The PDK used here is IHP SG13G2 with a modified .lib file: the timing, capacitance and power values were changed, while the .lef, .gds and wire RC files are unchanged. All results below are for the modified .lib, and differ from what the original PDK gives.

File: config.mk
export PLATFORM = ihp-sg13g2
export DESIGN_NAME = temp_display_scan_ctrl
export DESIGN_NICKNAME = d
export VERILOG_FILES = /design/src/rtl/temp_display_scan_ctrl.sv
export SDC_FILE = /design/constraint.sdc
export NUM_CORES = 1
export LEC_CHECK = 0
export BUFFER_PORTS_ARGS = -buffer_cell sg13g2_buf_2
export CELL_PAD_IN_SITES_DETAIL_PLACEMENT = 0
export CELL_PAD_IN_SITES_GLOBAL_PLACEMENT = 1
export CORE_AREA = 18 18 114 117
export DETAILED_ROUTE_END_ITERATION = 8
export DIE_AREA = 0 0 132 135
export LIB_FILES = /design/modified/sg13g2_stdcell_typ_1p20V_25C.lib
export PLACE_DENSITY_LB_ADDON = 0.1
export SYNTH_ARGS = -nofsm -noshare
export SYNTH_HDL_FRONTEND = slang
export SYNTH_SLANG_ARGS = --single-unit
export TNS_END_PERCENT = 1
File: constraint.sdc
create_clock -name clk -period 1.94 [get_ports clk]
set_clock_uncertainty 0.15 [all_clocks]
set_input_delay 0.097 -clock clk [delete_from_list [all_inputs] [get_ports clk]]
set_output_delay 0.097 -clock clk [all_outputs]
set_load 0.01 [all_outputs]
File: src/rtl/temp_display_scan_ctrl.sv
// rtl/temp_display_scan_ctrl.sv - two-digit temperature readout: BCD conversion FSM plus multiplexed 7-segment scanner
//
// Accepts 5-bit binary samples over valid/ready and converts each one to tens/ones
// by repeated subtraction of 10. The result drives a shared active-low segment bus
// that alternates between the ones and tens digits. The bus applies leading-zero
// blanking and blinks when the sample is at or above the alarm threshold.
//
// Ports:
//   clk          system clock, rising edge
//   rst          asynchronous active-high reset
//   sample       binary temperature 0..31
//   sample_valid producer presents a sample
//   sample_ready controller can accept a sample (registered)
//   seg          shared segments, active-low, gfedcba
//   digit_en     active-low digit enables, [0]=ones, [1]=tens
//   alarm        over-threshold flag for the displayed value
//   busy         conversion in progress
module temp_display_scan_ctrl #(
  parameter int SCAN_DIV     = 1000,
  parameter int BLINK_DIV    = 64,
  parameter int ALARM_THRESH = 30
) (
  input  logic       clk,
  input  logic       rst,
  input  logic [4:0] sample,
  input  logic       sample_valid,
  output logic       sample_ready,
  output logic [6:0] seg,
  output logic [1:0] digit_en,
  output logic       alarm,
  output logic       busy
);

  localparam int SW = (SCAN_DIV > 1) ? $clog2(SCAN_DIV) : 1;
  localparam int BW = (BLINK_DIV > 1) ? $clog2(BLINK_DIV) : 1;

  localparam logic [1:0] S_IDLE    = 2'd0;
  localparam logic [1:0] S_CONVERT = 2'd1;
  localparam logic [1:0] S_COMMIT  = 2'd2;

  localparam logic [6:0] SEG_BLANK = 7'b1111111;

  logic [1:0]    state;
  logic [1:0]    state_nxt;
  logic [4:0]    work;
  logic [4:0]    held;
  logic [1:0]    tens;
  logic [3:0]    disp_ones;
  logic [1:0]    disp_tens;
  logic          has_value;

  logic [SW-1:0] scan_cnt;
  logic          slot;
  logic [BW-1:0] blink_cnt;
  logic          blink_phase;

  logic          accept;
  logic          scan_wrap;
  logic          blink_wrap;
  logic          over_thresh;

  // Display contents as they will be after this edge; lets a COMMIT reach the
  // pins on the same edge that loads the display registers.
  logic          nxt_has;
  logic [3:0]    nxt_ones;
  logic [1:0]    nxt_tens;
  logic          nxt_alarm;
  logic [6:0]    seg_nxt;
  logic [1:0]    en_nxt;

  function automatic logic [6:0] seg_code(input logic [3:0] d);
    case (d)
      4'd0:    seg_code = 7'b1000000;
      4'd1:    seg_code = 7'b1111001;
      4'd2:    seg_code = 7'b0100100;
      4'd3:    seg_code = 7'b0110000;
      4'd4:    seg_code = 7'b0011001;
      4'd5:    seg_code = 7'b0010010;
      4'd6:    seg_code = 7'b0000010;
      4'd7:    seg_code = 7'b1111000;
      4'd8:    seg_code = 7'b0000000;
      4'd9:    seg_code = 7'b0010000;
      default: seg_code = SEG_BLANK;
    endcase
  endfunction

  assign accept      = sample_valid && sample_ready;
  assign scan_wrap   = (scan_cnt == SW'(SCAN_DIV - 1));
  assign blink_wrap  = (blink_cnt == BW'(BLINK_DIV - 1));
  assign over_thresh = (held >= 5'(ALARM_THRESH));

  always_comb begin
    state_nxt = state;
    case (state)
      S_IDLE:    if (accept) state_nxt = S_CONVERT;
      S_CONVERT: if (work < 5'd10) state_nxt = S_COMMIT;
      S_COMMIT:  state_nxt = S_IDLE;
      default:   state_nxt = S_IDLE;
    endcase
  end

  always_ff @(posedge clk or posedge rst) begin
    if (rst) begin
      state        <= S_IDLE;
      busy         <= 1'b0;
      sample_ready <= 1'b1;
      work         <= 5'd0;
      held         <= 5'd0;
      tens         <= 2'd0;
      disp_ones    <= 4'd0;
      disp_tens    <= 2'd0;
      has_value    <= 1'b0;
      alarm        <= 1'b0;
    end else begin
      state        <= state_nxt;
      busy         <= (state_nxt != S_IDLE);
      sample_ready <= (state_nxt == S_IDLE);
      case (state)
        S_IDLE: begin
          if (accept) begin
            work <= sample;
            held <= sample;
            tens <= 2'd0;
          end
        end
        S_CONVERT: begin
          if (work >= 5'd10) begin
            work <= work - 5'd10;
            tens <= tens + 2'd1;
          end
        end
        S_COMMIT: begin
          // work is below 10 here, so its low nibble is the ones digit
          disp_ones <= work[3:0];
          disp_tens <= tens;
          alarm     <= over_thresh;
          has_value <= 1'b1;
        end
        default: ;
      endcase
    end
  end

  always_comb begin
    nxt_has   = has_value;
    nxt_ones  = disp_ones;
    nxt_tens  = disp_tens;
    nxt_alarm = alarm;
    if (state == S_COMMIT) begin
      nxt_has   = 1'b1;
      nxt_ones  = work[3:0];
      nxt_tens  = tens;
      nxt_alarm = over_thresh;
    end
  end

  always_comb begin
    seg_nxt = SEG_BLANK;
    en_nxt  = 2'b11;
    if (nxt_has && !(nxt_alarm && blink_phase)) begin
      if (!slot) begin
        seg_nxt = seg_code(nxt_ones);
        en_nxt  = 2'b10;
      end else if (nxt_tens != 2'd0) begin
        seg_nxt = seg_code({2'b00, nxt_tens});
        en_nxt  = 2'b01;
      end
    end
  end

  // Scanner free-runs regardless of the conversion FSM; the pins follow the slot
  // register one edge after it toggles.
  always_ff @(posedge clk or posedge rst) begin
    if (rst) begin
      scan_cnt    <= '0;
      slot        <= 1'b0;
      blink_cnt   <= '0;
      blink_phase <= 1'b0;
      seg         <= SEG_BLANK;
      digit_en    <= 2'b11;
    end else begin
      seg      <= seg_nxt;
      digit_en <= en_nxt;
      if (scan_wrap) begin
        scan_cnt <= '0;
        slot     <= ~slot;
        if (blink_wrap) begin
          blink_cnt   <= '0;
          blink_phase <= ~blink_phase;
        end else begin
          blink_cnt <= blink_cnt + BW'(1);
        end
      end else begin
        scan_cnt <= scan_cnt + SW'(1);
      end
    end
  end

endmodule

File: ihp-sg13g2_excerpts/config.mk
# Excerpt of ihp-sg13g2/config.mk
# A value set with ?= is a default, which the design's own settings replace.
export DONT_USE_CELLS += \
sg13g2_lgcp_1 \
sg13g2_sighold \
sg13g2_slgcp_1 \
sg13g2_dfrbp_2
export CORE_MARGIN ?= 17.5
export PLACE_DENSITY ?= 0.65
export MIN_ROUTING_LAYER    ?= Metal2
export MAX_ROUTING_LAYER    ?= Metal5
File: ihp-sg13g2_excerpts/tech.lef
# Excerpt of ihp-sg13g2/lef/sg13g2_tech.lef
LAYER Metal1
  TYPE ROUTING ;
  DIRECTION HORIZONTAL ;
  PITCH 0.42 ;
  WIDTH 0.16 ;
END Metal1
LAYER Metal2
  TYPE ROUTING ;
  DIRECTION VERTICAL ;
  PITCH 0.48 ;
  WIDTH 0.20 ;
END Metal2
LAYER Metal3
  TYPE ROUTING ;
  DIRECTION HORIZONTAL ;
  PITCH 0.42 ;
  WIDTH 0.20 ;
END Metal3
LAYER Metal4
  TYPE ROUTING ;
  DIRECTION VERTICAL ;
  PITCH 0.48 ;
  WIDTH 0.20 ;
END Metal4
LAYER Metal5
  TYPE ROUTING ;
  DIRECTION HORIZONTAL ;
  PITCH 0.42 ;
  WIDTH 0.20 ;
END Metal5
# Excerpt of ihp-sg13g2/lef/sg13g2_stdcell.lef
SITE CoreSite
  CLASS CORE ;
  SIZE 0.48 BY 3.78 ;
END CoreSite
File: ihp-sg13g2_excerpts/setRC.tcl
# Excerpt of ihp-sg13g2/setRC.tcl
# kohm/um and pF/um, for estimates until the routed wires are extracted.
set_layer_rc -layer Metal2 -resistance 2.53519E-03 -capacitance 1.69121E-04
set_layer_rc -layer Metal3 -resistance 1.54329E-03 -capacitance 1.82832E-04
set_layer_rc -layer Metal4 -resistance 6.31424E-04 -capacitance 1.66454E-04
set_layer_rc -layer Metal5 -resistance 6.84051E-04 -capacitance 8.57431E-05
set_wire_rc -signal -resistance 2.07259E-03 -capacitance 1.73072E-04
set_wire_rc -clock -resistance 2.48603E-03 -capacitance 1.44812E-04
File: ihp-sg13g2_excerpts/modified/cells.lib
/* Modified .lib (not the original IHP SG13G2 values) */
/* An excerpt, not the whole library; the values are the modified ones that the flow read. Cells:
   for some kinds of gate, the type with the most instances after synthesis (run 1). It also covers
   part of the worst setup path after layout (run 1). Delay tables are given for some arcs of that
   path, cut to the rows and columns near its slews and loads. Of an arc's conditions, only those
   that set its delay on the path are kept. The other tables are samples, cut to their first index
   points. Other cells, attributes and tables are omitted. */
/* /design/modified/sg13g2_stdcell_typ_1p20V_25C.lib (modified) */
library (sg13g2_stdcell_typ_1p20V_25C) {
  delay_model : table_lookup;
  capacitive_load_unit (1,pf);
  leakage_power_unit : "1pW";
  time_unit : "1ns";
  voltage_unit : "1V";
  nom_voltage : 1.2;
  power_lut_template (POWER_7x7ds1) {
    variable_1 : input_transition_time;
    variable_2 : total_output_net_capacitance;
  }
  lu_table_template (TIMING_DELAY_7x7ds1) {
    variable_1 : input_net_transition;
    variable_2 : total_output_net_capacitance;
  }
  power_lut_template (passive_POWER_7x1ds1) {
    variable_1 : input_transition_time;
  }
  cell (sg13g2_a21oi_1) {
    area : 9.072;
    cell_leakage_power : 78.9891;
    pin (Y) {
      direction : "output";
      function : "!((A1*A2)+B1)";
      max_capacitance : 0.3;
      timing () {
        related_pin : "A1";
        timing_sense : negative_unate;
        timing_type : combinational;
        cell_rise (TIMING_DELAY_7x7ds1) {
          index_1 ("0.0186, 0.0966");
          index_2 ("0.001, 0.0234, 0.039");
          values ( \
            "0.0469102, 0.178703, 0.268736", \
            "0.0726478, 0.211162, 0.301619" \
          );
        }
      }
    }
    pin (A1) {
      direction : "input";
      capacitance : 0.00265225;
      rise_capacitance : 0.00262761;
      fall_capacitance : 0.00267689;
    }
    pin (A2) {
      direction : "input";
      capacitance : 0.00268355;
      rise_capacitance : 0.00272432;
      fall_capacitance : 0.00264278;
    }
    pin (B1) {
      direction : "input";
      capacitance : 0.0025329;
      rise_capacitance : 0.00259494;
      fall_capacitance : 0.00247086;
    }
  }
  cell (sg13g2_and2_1) {
    area : 9.072;
    cell_leakage_power : 83.9421;
    pin (X) {
      direction : "output";
      function : "(A*B)";
      max_capacitance : 0.3;
    }
    pin (A) {
      direction : "input";
      capacitance : 0.00193235;
      rise_capacitance : 0.00193372;
      fall_capacitance : 0.00193096;
    }
    pin (B) {
      direction : "input";
      capacitance : 0.00192745;
      rise_capacitance : 0.00196802;
      fall_capacitance : 0.00188688;
    }
  }
  cell (sg13g2_and3_1) {
    area : 12.7008;
    pin (X) {
      direction : "output";
      function : "(A*B*C)";
      max_capacitance : 0.3;
      timing () {
        related_pin : "A";
        timing_sense : positive_unate;
        timing_type : combinational;
        cell_rise (TIMING_DELAY_7x7ds1) {
          index_1 ("0.0186, 0.0966, 0.174");
          index_2 ("0.001, 0.0234, 0.039");
          values ( \
            "0.122265, 0.225091, 0.284881", \
            "0.165512, 0.269032, 0.329214", \
            "0.196995, 0.302603, 0.362814" \
          );
        }
      }
    }
    pin (A) {
      direction : "input";
      capacitance : 0.00192715;
      rise_capacitance : 0.00192174;
      fall_capacitance : 0.00193255;
    }
    pin (B) {
      direction : "input";
      capacitance : 0.00191095;
      rise_capacitance : 0.00194296;
      fall_capacitance : 0.00187894;
    }
    pin (C) {
      direction : "input";
      capacitance : 0.00191708;
      rise_capacitance : 0.00195822;
      fall_capacitance : 0.00187595;
    }
  }
  cell (sg13g2_buf_1) {
    area : 7.2576;
    cell_leakage_power : 76.1187;
    pin (X) {
      direction : "output";
      function : "A";
      max_capacitance : 0.3;
      timing () {
        related_pin : "A";
        timing_sense : positive_unate;
        timing_type : combinational;
        cell_rise (TIMING_DELAY_7x7ds1) {
          index_1 ("0.0966, 0.174");
          index_2 ("0.001, 0.0234");
          values ( \
            "0.0721876, 0.129828", \
            "0.0902956, 0.148578" \
          );
        }
      }
    }
    pin (A) {
      direction : "input";
      capacitance : 0.00196915;
      rise_capacitance : 0.00199468;
      fall_capacitance : 0.00194362;
    }
  }
  cell (sg13g2_dfrbpq_1) {
    area : 48.9888;
    cell_leakage_power : 224.627;
    pin (Q) {
      direction : "output";
      function : "IQ";
      max_capacitance : 0.3;
      timing () {
        related_pin : "CLK";
        timing_sense : non_unate;
        timing_type : rising_edge;
        cell_rise (TIMING_DELAY_7x7ds1) {
          index_1 ("0.0186, 0.0966, 0.174");
          index_2 ("0.001, 0.0234");
          values ( \
            "0.206332, 0.292454", \
            "0.255926, 0.342807", \
            "0.289809, 0.37653" \
          );
        }
      }
    }
    pin (CLK) {
      direction : "input";
      capacitance : 0.00290816;
      rise_capacitance : 0.00311782;
      fall_capacitance : 0.00266357;
      internal_power () {
        rise_power (passive_POWER_7x1ds1) {
          index_1 ("0.0186, 0.0966, 0.174");
          values ( \
            "0.00673855, 0.0065029, 0.00651901" \
          );
        }
      }
    }
    pin (D) {
      direction : "input";
      capacitance : 0.0014906;
      rise_capacitance : 0.00148001;
      fall_capacitance : 0.00150121;
    }
    pin (RESET_B) {
      direction : "input";
      capacitance : 0.00534099;
      rise_capacitance : 0.00535142;
      fall_capacitance : 0.0053323;
    }
    ff (IQ,IQN) {
      clear : "RESET_B'";
      clocked_on : "CLK";
      next_state : "D";
    }
  }
  cell (sg13g2_inv_1) {
    area : 5.4432;
    cell_leakage_power : 26.4613;
    pin (Y) {
      direction : "output";
      function : "!(A)";
      max_capacitance : 0.3;
      timing () {
        related_pin : "A";
        timing_sense : negative_unate;
        timing_type : combinational;
        cell_rise (TIMING_DELAY_7x7ds1) {
          index_1 ("0.0186, 0.0966");
          index_2 ("0.001, 0.0234, 0.039");
          values ( \
            "0.0226212, 0.0933866, 0.140951", \
            "0.0438167, 0.140117, 0.189576" \
          );
        }
      }
    }
    pin (A) {
      direction : "input";
      capacitance : 0.00246601;
      rise_capacitance : 0.00251051;
      fall_capacitance : 0.00242151;
    }
  }
  cell (sg13g2_mux2_1) {
    area : 18.144;
    cell_leakage_power : 135.486;
    pin (X) {
      direction : "output";
      function : "(!S*A0)+(S*A1)";
      max_capacitance : 0.3;
      timing () {
        related_pin : "A0";
        timing_sense : positive_unate;
        timing_type : combinational;
        cell_rise (TIMING_DELAY_7x7ds1) {
          index_1 ("0.0186, 0.0966");
          index_2 ("0.001, 0.0234, 0.039");
          values ( \
            "0.0902045, 0.170837, 0.221519", \
            "0.130753, 0.211765, 0.262558" \
          );
        }
      }
      internal_power () {
        related_pin : "S";
        rise_power (POWER_7x7ds1) {
          index_1 ("0.0186, 0.0966, 0.174");
          index_2 ("0.001, 0.0234, 0.039");
          values ( \
            "0.00916754, 0.00955194, 0.00957972", \
            "0.00907528, 0.0094402, 0.00949918", \
            "0.00904377, 0.00933718, 0.00939939" \
          );
        }
      }
    }
    pin (A0) {
      direction : "input";
      capacitance : 0.00205761;
      rise_capacitance : 0.00208903;
      fall_capacitance : 0.00202618;
    }
    pin (A1) {
      direction : "input";
      capacitance : 0.00213461;
      rise_capacitance : 0.00216591;
      fall_capacitance : 0.00210332;
    }
    pin (S) {
      direction : "input";
      capacitance : 0.00373723;
      rise_capacitance : 0.00377148;
      fall_capacitance : 0.00370298;
    }
  }
  cell (sg13g2_nand2_1) {
    area : 7.2576;
    cell_leakage_power : 41.4353;
    pin (Y) {
      direction : "output";
      function : "!(A*B)";
      max_capacitance : 0.3;
    }
    pin (A) {
      direction : "input";
      capacitance : 0.00274163;
      rise_capacitance : 0.00278126;
      fall_capacitance : 0.00270201;
    }
    pin (B) {
      direction : "input";
      capacitance : 0.00282921;
      rise_capacitance : 0.00294123;
      fall_capacitance : 0.00271719;
    }
  }
  cell (sg13g2_nand3_1) {
    area : 9.072;
    pin (Y) {
      direction : "output";
      function : "!(A*B*C)";
      max_capacitance : 0.3;
      timing () {
        related_pin : "C";
        timing_sense : negative_unate;
        timing_type : combinational;
        cell_fall (TIMING_DELAY_7x7ds1) {
          index_1 ("0.0186, 0.0966, 0.174");
          index_2 ("0.001, 0.0234, 0.039");
          values ( \
            "0.0920133, 0.309946, 0.459563", \
            "0.133458, 0.360258, 0.510678", \
            "0.160821, 0.402795, 0.555196" \
          );
        }
      }
    }
    pin (A) {
      direction : "input";
      capacitance : 0.00273578;
      rise_capacitance : 0.00276995;
      fall_capacitance : 0.00270161;
    }
    pin (B) {
      direction : "input";
      capacitance : 0.00285902;
      rise_capacitance : 0.00295916;
      fall_capacitance : 0.00275887;
    }
    pin (C) {
      direction : "input";
      capacitance : 0.00283021;
      rise_capacitance : 0.00294524;
      fall_capacitance : 0.00271519;
    }
  }
  cell (sg13g2_nor2_1) {
    area : 7.2576;
    cell_leakage_power : 43.9495;
    pin (Y) {
      direction : "output";
      function : "!(A+B)";
      max_capacitance : 0.3;
    }
    pin (A) {
      direction : "input";
      capacitance : 0.0026758;
      rise_capacitance : 0.00265072;
      fall_capacitance : 0.00270088;
    }
    pin (B) {
      direction : "input";
      capacitance : 0.00256877;
      rise_capacitance : 0.00263364;
      fall_capacitance : 0.0025039;
    }
  }
  cell (sg13g2_nor4_2) {
    area : 21.7728;
    pin (Y) {
      direction : "output";
      function : "!(A+B+C+D)";
      max_capacitance : 0.6;
      timing () {
        related_pin : "D";
        timing_sense : negative_unate;
        timing_type : combinational;
        cell_rise (TIMING_DELAY_7x7ds1) {
          index_1 ("0.0966, 0.174, 0.3294");
          index_2 ("0.001, 0.0468, 0.078");
          values ( \
            "0.0804796, 0.339944, 0.512389", \
            "0.0971013, 0.365337, 0.537615", \
            "0.12035, 0.418863, 0.592164" \
          );
        }
      }
    }
    pin (A) {
      direction : "input";
      capacitance : 0.00506781;
      rise_capacitance : 0.00500927;
      fall_capacitance : 0.00512635;
    }
    pin (B) {
      direction : "input";
      capacitance : 0.0050311;
      rise_capacitance : 0.00501583;
      fall_capacitance : 0.00504636;
    }
    pin (C) {
      direction : "input";
      capacitance : 0.00499141;
      rise_capacitance : 0.00501613;
      fall_capacitance : 0.00496669;
    }
    pin (D) {
      direction : "input";
      capacitance : 0.00486989;
      rise_capacitance : 0.00503244;
      fall_capacitance : 0.00470735;
    }
  }
  cell (sg13g2_o21ai_1) {
    area : 9.072;
    cell_leakage_power : 55.7216;
    pin (Y) {
      direction : "output";
      function : "!((A1+A2)*B1)";
      max_capacitance : 0.3;
      timing () {
        related_pin : "A1";
        timing_sense : negative_unate;
        timing_type : combinational;
        cell_rise (TIMING_DELAY_7x7ds1) {
          index_1 ("0.0186, 0.0966, 0.174");
          index_2 ("0.001, 0.0234, 0.039");
          values ( \
            "0.0634994, 0.212446, 0.314435", \
            "0.0905809, 0.24323, 0.345488", \
            "0.10819, 0.269577, 0.372209" \
          );
        }
      }
    }
    pin (A1) {
      direction : "input";
      capacitance : 0.00333783;
      rise_capacitance : 0.00342954;
      fall_capacitance : 0.00324613;
    }
    pin (A2) {
      direction : "input";
      capacitance : 0.00330719;
      rise_capacitance : 0.00349226;
      fall_capacitance : 0.00312212;
    }
    pin (B1) {
      direction : "input";
      capacitance : 0.00317753;
      rise_capacitance : 0.00326662;
      fall_capacitance : 0.00308844;
    }
  }
  cell (sg13g2_or2_1) {
    area : 9.072;
    cell_leakage_power : 85.0223;
    pin (X) {
      direction : "output";
      function : "(A+B)";
      max_capacitance : 0.3;
      timing () {
        related_pin : "A";
        timing_sense : positive_unate;
        timing_type : combinational;
        cell_rise (TIMING_DELAY_7x7ds1) {
          index_1 ("0.0186, 0.0966, 0.174");
          index_2 ("0.001, 0.0234");
          values ( \
            "0.0704584, 0.152926", \
            "0.116913, 0.200035", \
            "0.146871, 0.23108" \
          );
        }
      }
    }
    pin (A) {
      direction : "input";
      capacitance : 0.00241938;
      rise_capacitance : 0.00241011;
      fall_capacitance : 0.00242863;
    }
    pin (B) {
      direction : "input";
      capacitance : 0.00225118;
      rise_capacitance : 0.00230198;
      fall_capacitance : 0.00220036;
    }
  }
  cell (sg13g2_xnor2_1) {
    area : 14.5152;
    cell_leakage_power : 99.3312;
    pin (Y) {
      direction : "output";
      function : "!(A^B)";
      max_capacitance : 0.3;
      timing () {
        related_pin : "B";
        timing_sense : positive_unate;
        timing_type : combinational;
        when : "A";
        cell_fall (TIMING_DELAY_7x7ds1) {
          index_1 ("0.0186, 0.0966, 0.174");
          index_2 ("0.001, 0.0234");
          values ( \
            "0.0625877, 0.141975", \
            "0.0904435, 0.17193", \
            "0.108531, 0.191024" \
          );
        }
      }
      internal_power () {
        related_pin : "B";
        rise_power (POWER_7x7ds1) {
          index_1 ("0.0186, 0.0966");
          index_2 ("0.001, 0.0234");
          values ( \
            "0.00803421, 0.00800082", \
            "0.00769364, 0.00785287" \
          );
        }
      }
    }
    pin (A) {
      direction : "input";
      capacitance : 0.00404769;
      rise_capacitance : 0.00407159;
      fall_capacitance : 0.00402379;
    }
    pin (B) {
      direction : "input";
      capacitance : 0.00366358;
      rise_capacitance : 0.00367892;
      fall_capacitance : 0.00364825;
    }
  }
}
The following results are with the modified .lib, not the original.
== After elaboration in Yosys (flattened, before gate mapping) ==
Memory sizes are Yosys's and may differ from the RTL's.
Index checks and enable logic that the tools add are counted.
Cells by class
  mux-type cells: 22
  reductions and logical operators: 13
  $add $sub $neg: 4
  bitwise logic cells: 2
  $lt $le $gt $ge: 3
  equality and inequality tests: 9
Operators by type and width (number)
  7-bit one-hot mux with 4 select lines: 1
  7-bit 2-to-1 mux: 3
  2-bit 2-to-1 mux: 8
  10-bit by 1-bit adder with 10-bit output (second input constant): 1
  10-bit == test (second input constant): 1
  10-bit 2-to-1 mux: 1
  5-bit 2-to-1 mux: 2
  5-bit one-hot mux with 2 select lines: 1
  2-bit one-hot mux with 2 select lines: 2
  6-bit by 1-bit adder with 6-bit output (second input constant): 1
  2-bit == test (second input constant): 3
  6-bit == test (second input constant): 1
  2-bit logical NOT: 3
  6-bit 2-to-1 mux: 1
  2-bit nonzero test: 3
  5-bit by 4-bit >= comparator with 1-bit output (second input constant): 1
  5-bit >= comparator (second input constant): 1
  5-bit by 4-bit less-than comparator with 1-bit output (second input constant): 1
  5-bit by 4-bit subtractor with 5-bit output (second input constant): 1
  2-bit by 1-bit == test with 1-bit output (second input constant): 2
  4-bit 2-to-1 mux: 1
  2-bit != test (second input constant): 2
  2-bit AND reduction: 2
  1-bit logical AND: 3
  5 further kinds: 7
Word-level totals
  memories: 1
  output and inout port bits: 12
  flip-flop bits (word level): 51
  bits of input ports: 8
  logic and storage cells: 70
  ROM bits: 112
Memory list
  (no name shown): depth 16, bits a word 7, read ports 1, clocked after Yosys merged registers in 0, wr ports 0, RTL line 72  | case (d)

== Longest topological paths before layout ==
Gate-level depths: netlist (run 1).
  depth after elaboration: 7
  gate-level depth with buffers: 8
  gate-level depth less buffers: 6

== Worst setup path before layout (run 1) ==
No wires, ideal clock.
  path kind: register to register
  from: register scan_cnt[0]
  to: register blink_cnt[3]
  library setup time: 161 ps
  period minus slack after synthesis: 1566 ps
  data arrival time: 1255 ps
  path buffers: 1
  data required time: 1629 ps
  stages on the path, launching flop included: 7
  slack: 374 ps
  cell sequence: dfrbpq_1 -> and3_1 -> buf_4 -> nand3_1 -> nor4_2 -> nand4_1 -> xnor2_1
Between the ends
  word-level cells in the longest chain between the ends: 1
RTL lines
  from (decl): RTL line 52  | logic [SW-1:0] scan_cnt;
  from (signal assigned): RTL line 194  | scan_cnt <= scan_cnt + SW'(1);
  10-bit == test: RTL line 88  | assign scan_wrap = (scan_cnt == SW'(SCAN_DIV - 1));
  to (signal assigned): RTL line 191  | blink_cnt <= blink_cnt + BW'(1);
  to (decl): RTL line 54  | logic [BW-1:0] blink_cnt;
No other way between the ends.
A chain may end at the register's enable or synchronous reset.

== Worst setup path in the final report (run 1) ==
  from: register scan_cnt[0]
  to: register blink_cnt[2]
Same word-level chain as after synthesis.

== The excerpt's cells in the synthesized netlist (run 1) ==
Cells by type
  dfrbpq_1: number 50, area of all instances 2449.4 um^2
  inv_1: number 26, area of all instances 141.5 um^2
  mux2_1: number 18, area of all instances 326.6 um^2
  nor2_1: number 17, area of all instances 123.4 um^2
  o21ai_1: number 16, area of all instances 145.2 um^2
  a21oi_1: number 14, area of all instances 127.0 um^2
  xnor2_1: number 13, area of all instances 188.7 um^2
  nand2_1: number 12, area of all instances 87.1 um^2
  nand3_1: number 7, area of all instances 63.5 um^2
  buf_1: number 7, area of all instances 50.8 um^2
  and2_1: number 5, area of all instances 45.4 um^2
  and3_1: number 4, area of all instances 50.8 um^2
  or2_1: number 4, area of all instances 36.3 um^2
  nor4_2: number 1, area of all instances 21.8 um^2
  other types (13): number 42, area of all instances 462.6 um^2
  all cells: number 236, area of all instances 4320.0 um^2

== Cell delays on the worst setup path of the routed design (run 1) ==
Extracted parasitics: loads include the wires, and delays are computed at the effective capacitance, not at the whole load.
Start of the path
  path kind: register to register
  clock arrival at the launching flip-flop: 0.1903 ns
Arcs
  dfrbpq_1: pins CLK->Q, edge in and out rise->rise, wire delay to the input 0.0000 ns, input transition 0.0400 ns, load 0.0156 pF, arc delay 0.2760 ns
  and3_1: pins A->X, edge in and out rise->rise, wire delay to the input 0.0001 ns, input transition 0.0944 ns, load 0.0224 pF, arc delay 0.2632 ns
  nand3_1: pins B->Y, edge in and out rise->fall, wire delay to the input 0.0003 ns, input transition 0.1446 ns, load 0.0160 pF, arc delay 0.3095 ns
  nor4_2: pins D->Y, edge in and out fall->rise, wire delay to the input 0.0002 ns, input transition 0.2585 ns, load 0.0116 pF, arc delay 0.1753 ns
  buf_1: pins A->X, edge in and out rise->rise, wire delay to the input 0.0002 ns, input transition 0.1665 ns, load 0.0225 pF, arc delay 0.1443 ns
  nand3_1: pins C->Y, edge in and out rise->fall, wire delay to the input 0.0001 ns, input transition 0.0868 ns, load 0.0049 pF, arc delay 0.1678 ns
  xnor2_1: pins B->Y, edge in and out fall->fall, wire delay to the input 0.0000 ns, input transition 0.1266 ns, load 0.0031 pF, arc delay 0.1051 ns
At the end point
  data arrival time: 1.6325 ns
  data required time: 1.8333 ns
  slack: 0.2008 ns

The following results are with the modified .lib, not the original.
==> impl_metrics.toml, run 1 <==
[grt]
antenna_found_initial = 0
grt_start_max_net_pins = 9
gr-total-overflow = 0
gr-usage-all-layers_pct = 5.312
grt_pass1_wl_um = 10500
grt_pass1_vias = 1781

[drt]
ant_nets = 0
drt_iter0_drc = 75
wire_per_inst_um = 21.97
firstDrtPassIters = 4
wl_um = 6217
routed_via_density = 5.901
remaining_drc_errors = 0
vias = 1670

[sta]
min_period_ns = 1.739
setup_tns_ns = 0
drv_fanout = 0
slew_violations = 0
slew_headroom_pct = 87.27
worst_slack_ns = 0.2008
post-route-period-util_pct = 89.65
tightestPinTransition_ns = 0.3193
setup_viol = 0
hold_violations = 0
fmax_ghz = 0.5750
rsz0062_at_grt = "no"

[pwr]
pwr_density_cell_nw_per_um2 = 536.0
ir_drop_uv = 14100
p_leak_nw = 207.9
totalPowerFinal_w = 0.002596

[floorplanning]
core_um2 = 9027
dieHeight_um = 135
start_util_pct = 47.86
die-area_um2 = 17820
rows = 25
die_w_um = 132
io_pins = 20
nWellTaps = 0

[setup_path]
crit_start = "scan_cnt[0]$_DFF_PP0_"
timing.rr.end = "blink_cnt[2]$_DFFE_PP0P_"
start_kind = "flip-flop"
end_kind = "flip-flop"
rr_startpoint = "scan_cnt[0]$_DFF_PP0_"
arrival_ns = 1.63
cp_data_required_time_ns = 1.83
reg2reg_depth = 6
reg2reg_slack_ns = 0.20
cp-endpoint = "blink_cnt[2]$_DFFE_PP0P_"
path_max_fanout = 6
worst-setup-path-type = "reg -> reg"

[logic_synthesis]
synth_top_cell_by_area = "dfrbpq_1"
ys_seq_area_share_pct = 56.70
synth.top_cells.by_count = "dfrbpq_1, inv_1, mux2_1"
ys_seq_elements = 50
syn-cell-area_um2 = 4320
synth_area_leaders = "dfrbpq_1, mux2_1, xnor2_1"
synthCells = 236
ys.flop_type = "dfrbpq_1"
synth.top_cell.area_share_pct = 56.70
yosysMostFrequentCell = "dfrbpq_1"
synth_nets = 244
syn_avg_cell_area_um2 = 18.31
yosys_warnings = 1
yosysUniqueCellTypes = 27

[clock_network]
cts_buffer_depth = 2
path_clk_slew_ns = 0.04
cts_made_buffers = 9
cts_tree = "done"
h-tree-depth = 3
postCtsSetupBuffers = 0
root_buffer = "buf_4"
cts.sinks = 50
clk_latency_ns = 0.19

[worst_hold_path]
hp-class = "in -> reg"
min-delay-start = "sample_valid"

[status]
status = "finished, final reports clean"

[final_layout]
drive_gt1_share_pct = 12.72
diodes = 0
fin_cells = 283
area_growth_pct = 12.10
fin_nets = 287
final_area_um2 = 4843

[place]
dp_slack_ns = 0.2239
place_inst = 263
gp_congestion = 0.4781
dpl.hpwl_um = 4713
dpl_cell_area_um2 = 4543
io_buffers = 19

[flow_run]
cap_violations = 0
layer usage:
layer | up-vias | GRT usage [%] | routed length (um)
Metal5 | - | 0 | 0
Metal4 | 0 | 0 | 68
Metal3 | 8 | 8.801 | 2967
Metal2 | 748 | 13.02 | 3181
Metal1 | 914 | - | -
flip-flops by register name, indices dropped and copies added (netlist names):
signal,flops
scan_cnt,10
seg,7
blink_cnt,6
work,5
disp_ones,4
held,4
digit_en,2
disp_tens,2
state,2
tens,2
alarm,1
blink_phase,1
busy,1
has_value,1
sample_ready,1
slot,1
worst min path at each step:
stage	to	slack, ns	cells past startpoint
finish	work[4]$_DFFE_PP0P_	0.05	5
global route	work[4]$_DFFE_PP0P_	0.04	5
CTS	work[4]$_DFFE_PP0P_	0.04	5
detailed placement	work[3]$_DFFE_PP0P_	0.16	3
global placement	work[0]$_DFFE_PP0P_	0.17	2
floorplan	work[3]$_DFFE_PP0P_	0.07	2
per-stage QoR:
step	utilization (%)	hold slack (ns)
global route	53.65	0.04160
global placement	50.33	0.1666
CTS	53.65	0.04110
finish	53.65	0.05035
floorplan	-	0.07217
detailed placement	50.33	0.1612
cells by family (layout without fill, tap and decap cells):
family                 after synthesis  in the layout  synth area share [%]
AND/OR/NAND/NOR                     81             81                 17.26
flip-flops                          50             50                 56.70
AO/OA/AOI/OAI                       36             36                 7.978
buffers and inverters               34             81                 4.788
multiplexers                        18             18                 7.560
XOR/XNOR                            17             17                 5.712
critical path, cell delays in order, from the launching register on:
cell and delay, ns:
dfrbpq_1 0.28, and3_1 0.26, nand3_1 0.31, nor4_2 0.18, buf_1 0.14, nand3_1 0.17
xnor2_1 0.11
final cells by class:
type	instances	area, um^2
Clock buffer	15	217.7
Multi-Input combinational cell	152	1664
Timing Repair Buffer	40	370.1
Fill cell	519	4184
Sequential cell	50	2449
Inverter	26	141.5
report_power, final:
part           switching, W  internal, W
clock network      0.000228     0.000296
registers          0.000124      0.00111
logic              0.000418     0.000417
total              0.000769      0.00183
placed cells by master (no fill, tap or decap), types with 7 or more instances in the layout:
cell type | netlist | final
o21ai_1 | 16 | 16
buf_1 | 7 | 16
xnor2_1 | 13 | 13
nand3_1 | 7 | 7
nor2b_1 | 8 | 8
a21oi_1 | 14 | 14
buf_4 | 1 | 15
nand2_1 | 12 | 12
inv_1 | 26 | 26
mux2_1 | 18 | 18
buf_2 | 0 | 19
dfrbpq_1 | 50 | 50
nor3_1 | 8 | 8
nor2_1 | 17 | 17
what timing repair did:
| item | 4_1_cts | 5_1_grt |
|---|---|---|
| hold endpoints to repair | 6 | 0 |
| resized for setup | 0 | 0 |
| hold buffers | 5 | 0 |
Power figures use the tool's default switching activity.
==> run 2: changes to the inputs <==
--- a/config.mk
+++ b/config.mk
@@ -8,9 +8,9 @@
 export BUFFER_PORTS_ARGS = -buffer_cell sg13g2_buf_2
 export CELL_PAD_IN_SITES_DETAIL_PLACEMENT = 0
 export CELL_PAD_IN_SITES_GLOBAL_PLACEMENT = 1
-export CORE_AREA = 18 18 114 117
+export CORE_AREA = 18 18 87 157
 export DETAILED_ROUTE_END_ITERATION = 8
-export DIE_AREA = 0 0 132 135
+export DIE_AREA = 0 0 105 175
 export LIB_FILES = /design/modified/sg13g2_stdcell_typ_1p20V_25C.lib
 export PLACE_DENSITY_LB_ADDON = 0.1
 export SYNTH_ARGS = -nofsm -noshare
The following results are with the modified .lib, not the original.
==> run 2 against run 1 <==
Global-route usage rose by 0.47 points. Fmax up 0.63%. Largest cell class unchanged. Sequential power is essentially flat.
==> impl_metrics.toml, run 2 (synthesis results as in run 1) <==
[grt]
antenna_found_initial = 0
grt_pass1_vias = 1754
gr-usage-all-layers_pct = 5.787
grt_start_max_net_pins = 9
gr-total-overflow = 0
grt_pass1_wl_um = 11330

[floorplanning]
start_util_pct = 46.25
io_pins = 20
rows = 36
die_w_um = 105
die-area_um2 = 18380
core_um2 = 9341
nWellTaps = 0
dieHeight_um = 175

[setup_path]
cp_data_required_time_ns = 1.82
rr_startpoint = "state[0]$_DFF_PP0_"
reg2reg_depth = 5
end_kind = "flip-flop"
start_kind = "flip-flop"
worst-setup-path-type = "reg -> reg"
critPathBufInv = 0
path_max_fanout = 8
cp_slowest_cell = "nand2b_1"
reg2reg_slack_ns = 0.21
timing.rr.end = "seg[1]$_DFF_PP1_"
max_stage_delay_ns = 0.39
critPathTopFamily = "simple AND/OR/NAND/NOR gates"
crit_chain = "nand2b_1 -> mux2_1 -> or2_1 -> nand4_1 -> a21oi_1"
arrival_ns = 1.60

[sta]
setup_viol = 0
fmax_ghz = 0.5786
min_period_ns = 1.728
slew_headroom_pct = 85.36
worst_slack_ns = 0.2117
setup_tns_ns = 0
post-route-period-util_pct = 89.09
slew_violations = 0
tightestPinTransition_ns = 0.3671
hold_violations = 0
drv_fanout = 0
rsz0062_at_grt = "no"

[drt]
ant_nets = 0
remaining_drc_errors = 0
drt_iter0_drc = 84
vias = 1661
routed_via_density = 5.869
wl_um = 6856
wire_per_inst_um = 24.23
firstDrtPassIters = 4

[final_layout]
fin_nets = 287
drive_gt1_share_pct = 13.07
top_regs = "scan_cnt x10, seg x7, blink_cnt x6"
final_cell_mix = "dfrbpq_1, inv_1, buf_2"
diodes = 0
layout_commonest_cell = "dfrbpq_1"
area_growth_pct = 12.14
largest_register_ffs = 10
regMostFlops = "scan_cnt"
fin_cells = 283

[pwr]
totalPowerFinal_w = 0.002624
ir_drop_uv = 5484
pwr_density_cell_nw_per_um2 = 541.6
p_leak_nw = 221.1

[place]
io_buffers = 19
gp_congestion = 0.4573
place_inst = 263
dpl.hpwl_um = 5334
dp_slack_ns = 0.2259

[clock_network]
clk_latency_ns = 0.20
cts.repair.resized = 0
cts_tree = "done"
h-tree-depth = 3
postCtsSetupBuffers = 0
path_clk_slew_ns = 0.04
root_buffer = "buf_4"
cts.sinks = 50
cts_made_buffers = 9
cts_buffer_depth = 2

[flow_run]
cap_violations = 0

[status]
status = "finished, final reports clean"

[worst_hold_path]
hp-class = "in -> async"
[run 2: metal layers]
layer | global-route usage (%) | wire length, um | vias up | part of all wire [%]
Metal4 | 0.07748 | 188 | 0 | 2.7
Metal3 | 7.358 | 2404 | 29 | 35
Metal2 | 16.79 | 4263 | 714 | 62
Metal1 | - | - | 918 | -
Metal5 | 0 | 0 | - | 0
[run 2: worst max path at each step]
stage,from,end,slack (ns),cells after the start
global placement,state[0]$_DFF_PP0_,seg[3]$_DFF_PP1_,0.27,6
floorplan,rst,alarm$_DFF_PP0_,0.34,1
detailed placement,state[0]$_DFF_PP0_,seg[1]$_DFF_PP1_,0.23,5
finish,state[0]$_DFF_PP0_,seg[1]$_DFF_PP1_,0.21,5
global route,scan_cnt[0]$_DFF_PP0_,blink_cnt[2]$_DFFE_PP0P_,0.07,6
CTS,state[0]$_DFF_PP0_,seg[1]$_DFF_PP1_,0.20,5
[run 2: cell type report]
class | count | area [um^2]
Clock buffer | 15 | 217.7
Fill cell | 559 | 4496
Inverter | 26 | 141.5
Multi-Input combinational cell | 152 | 1664
Sequential cell | 50 | 2449
Timing Repair Buffer | 40 | 372.0
[run 2: worst reg2reg max path: cells and delay by family, from the launching register on]
family,cells,stage delay (ns)
flip-flops,1,0.26
multiplexers,1,0.33
AND/OR/NAND/NOR,3,0.71
AO/OA/AOI/OAI,1,0.10
[run 2: power breakdown]
part / internal (W) / switching, W / total (W)
Sequential: 0.00111 / 0.000125 / 0.00124
Clock: 0.000296 / 0.000228 / 0.000525
Combinational: 0.000424 / 0.000437 / 0.000861
[run 2: through the flow]
step                      instance area [um^2]  hold slack [ns]  util, %
after global routing                      4844           0.1545    51.86
final                                     4844           0.1132    51.86
after floorplan                           4320          0.07217        -
after global placement                    4545           0.1414    48.66
after CTS                                 4844           0.1386    51.86
after detailed placement                  4545           0.1521    48.66
[run 2: repair_timing]
action                                  CTS  global route
endpoints found under the setup margin    0             0
hold buffers                              5             0
endpoints found under the hold margin     6             0
==> run 3: changes to the inputs <==
--- a/config.mk
+++ b/config.mk
@@ -12,7 +12,7 @@
 export DETAILED_ROUTE_END_ITERATION = 8
 export DIE_AREA = 0 0 105 175
 export LIB_FILES = /design/modified/sg13g2_stdcell_typ_1p20V_25C.lib
-export PLACE_DENSITY_LB_ADDON = 0.1
+export PLACE_DENSITY = 0.84
 export SYNTH_ARGS = -nofsm -noshare
 export SYNTH_HDL_FRONTEND = slang
 export SYNTH_SLANG_ARGS = --single-unit
The following results are with the modified .lib, not the original.
==> run 3 against run 2 <==
Largest cell class unchanged. Sequential cell count unchanged. Total power fell by 0.65%. Wire length fell by 5.7%. Core utilization about the same. Die area stayed put. Largest power group unchanged. First-iteration DRC count increased by 39%.
==> impl_metrics.toml, run 3 (synthesis results as in run 1) <==
[grt]
antenna_found_initial = 0
grt_start_max_net_pins = 9
gr-total-overflow = 0
grt_pass1_wl_um = 10660
gr-usage-all-layers_pct = 5.327
grt_pass1_vias = 1740

[drt]
wl_um = 6463
wire_per_inst_um = 22.84
routed_via_density = 6.088
vias = 1723
remaining_drc_errors = 0
ant_nets = 0
firstDrtPassIters = 4
drt_iter0_drc = 117

[floorplanning]
core_um2 = 9341
die-area_um2 = 18380
start_util_pct = 46.25
die_w_um = 105
nWellTaps = 0
dieHeight_um = 175
rows = 36
io_pins = 20

[place]
dpl.hpwl_um = 4989
dp_slack_ns = 0.2797
place_inst = 263
gp_congestion = 0.4555
io_buffers = 19

[final_layout]
largest_register_ffs = 10
nFillCells = 544
area_growth_pct = 12.10
layout_commonest_cell = "dfrbpq_1"
regArea_um2 = 2449
top_regs = "scan_cnt x10, seg x7, blink_cnt x6"
multi_input_area_um2 = 1664
fin_cells = 283
fin_nets = 287
regMostFlops = "scan_cnt"
diodes = 0
final_cell_mix = "dfrbpq_1, inv_1, buf_2"
drive_gt1_share_pct = 12.72

[pwr]
internal-power_w = 0.001828
clockPowerShare_pct = 20.2
ir_drop_uv = 4264
totalPowerFinal_w = 0.002607
p_leak_nw = 223.2
pwr_density_cell_nw_per_um2 = 538.3
swShare_pct = 29.88
p_sw_w = 0.0007789
p_comb_share_pct = 32.4
p_seq_share_pct = 47.5

[clock_network]
postCtsSetupBuffers = 0
clk_latency_ns = 0.20
cts_made_buffers = 9
cts_tree = "done"
path_clk_slew_ns = 0.05
h-tree-depth = 3
root_buffer = "buf_4"
cts.sinks = 50
cts_buffer_depth = 2

[setup_path]
rr_startpoint = "state[0]$_DFF_PP0_"
reg2reg_depth = 5
reg2reg_slack_ns = 0.27
end_kind = "flip-flop"
cp_slowest_cell = "nand2b_1"
crit_start = "state[0]$_DFF_PP0_"
crit_chain = "nand2b_1 -> mux2_1 -> or2_1 -> nand4_1 -> a21oi_1"
max_stage_delay_ns = 0.33
path_max_fanout = 7
cp-endpoint = "seg[1]$_DFF_PP1_"
start_kind = "flip-flop"
timing.rr.end = "seg[1]$_DFF_PP1_"
arrival_ns = 1.54
cp_data_required_time_ns = 1.81
worst-setup-path-type = "reg -> reg"

[flow_run]
cap_violations = 0

[sta]
setup_tns_ns = 0
drv_fanout = 0
slew_violations = 0
slew_headroom_pct = 88.14
post-route-period-util_pct = 86.03
tightestPinTransition_ns = 0.2975
setup_viol = 0
min_period_ns = 1.669
rsz0062_at_grt = "no"
worst_slack_ns = 0.2711
fmax_ghz = 0.5992
hold_violations = 0

[worst_hold_path]
hp-class = "in -> reg"

[status]
status = "finished, final reports clean"
[run 3: cell types whose count changed in the layout (fill, tap and decap cells not counted)]
cell	previous run	this run
buf_2	20	19
buf_1	15	16
[run 3: power by group through the flow]
stage | registers [W] | logic, W | clock network, W
after floorplan | 0.00120 | 0.000621 | 0
after global placement | 0.00124 | 0.000823 | 0
after detailed placement | 0.00125 | 0.000839 | 0
after CTS | 0.00124 | 0.000850 | 0.000538
after global routing | 0.00127 | 0.000956 | 0.000578
final | 0.00124 | 0.000843 | 0.000526
[run 3: cell type report]
cell class,instances,area share (%)
clock buffer,15,4.496
timing repair buffer,40,7.643
inverter,26,2.922
sequential,50,50.58
multi-input combinational,152,34.36
[run 3: stage by stage]
step	utilization [%]	area, um^2	hold WS, ns
final	51.85	4843	0.1524
after global routing	51.85	4843	0.1950
after CTS	51.85	4843	0.1467
after detailed placement	48.64	4543	0.1514
after global placement	48.64	4543	0.1488
after floorplan	-	4320	0.07217
[run 3: layer usage]
layer | global-route usage (%) | wire, um | vias up
Metal1 | - | - | 915
Metal5 | 0 | 11 | -
Metal3 | 6.796 | 2309 | 39
Metal4 | 0.07748 | 137 | 2
Metal2 | 15.42 | 4005 | 767
[run 3: what timing repair did]
action / CTS / global route
hold buffers: 5 / 0
resized for setup: 0 / 0
hold endpoints to repair: 6 / 0
[run 3: critical path, delay by kind of cell (launching register included)]
kind            cells  cell delay [ns]
simple gates        3             0.65
mux                 1             0.33
flops               1             0.27
compound gates      1             0.10
[run 3: how the worst min path moves through the flow]
stage / from / end / cells after the start
after floorplan: sample[3] / work[3]$_DFFE_PP0P_ / 2
after global placement: sample[3] / work[3]$_DFFE_PP0P_ / 3
after detailed placement: sample[3] / work[3]$_DFFE_PP0P_ / 3
after CTS: sample_valid / work[3]$_DFFE_PP0P_ / 6
after global routing: sample_valid / work[3]$_DFFE_PP0P_ / 6
final: sample_valid / work[3]$_DFFE_PP0P_ / 6
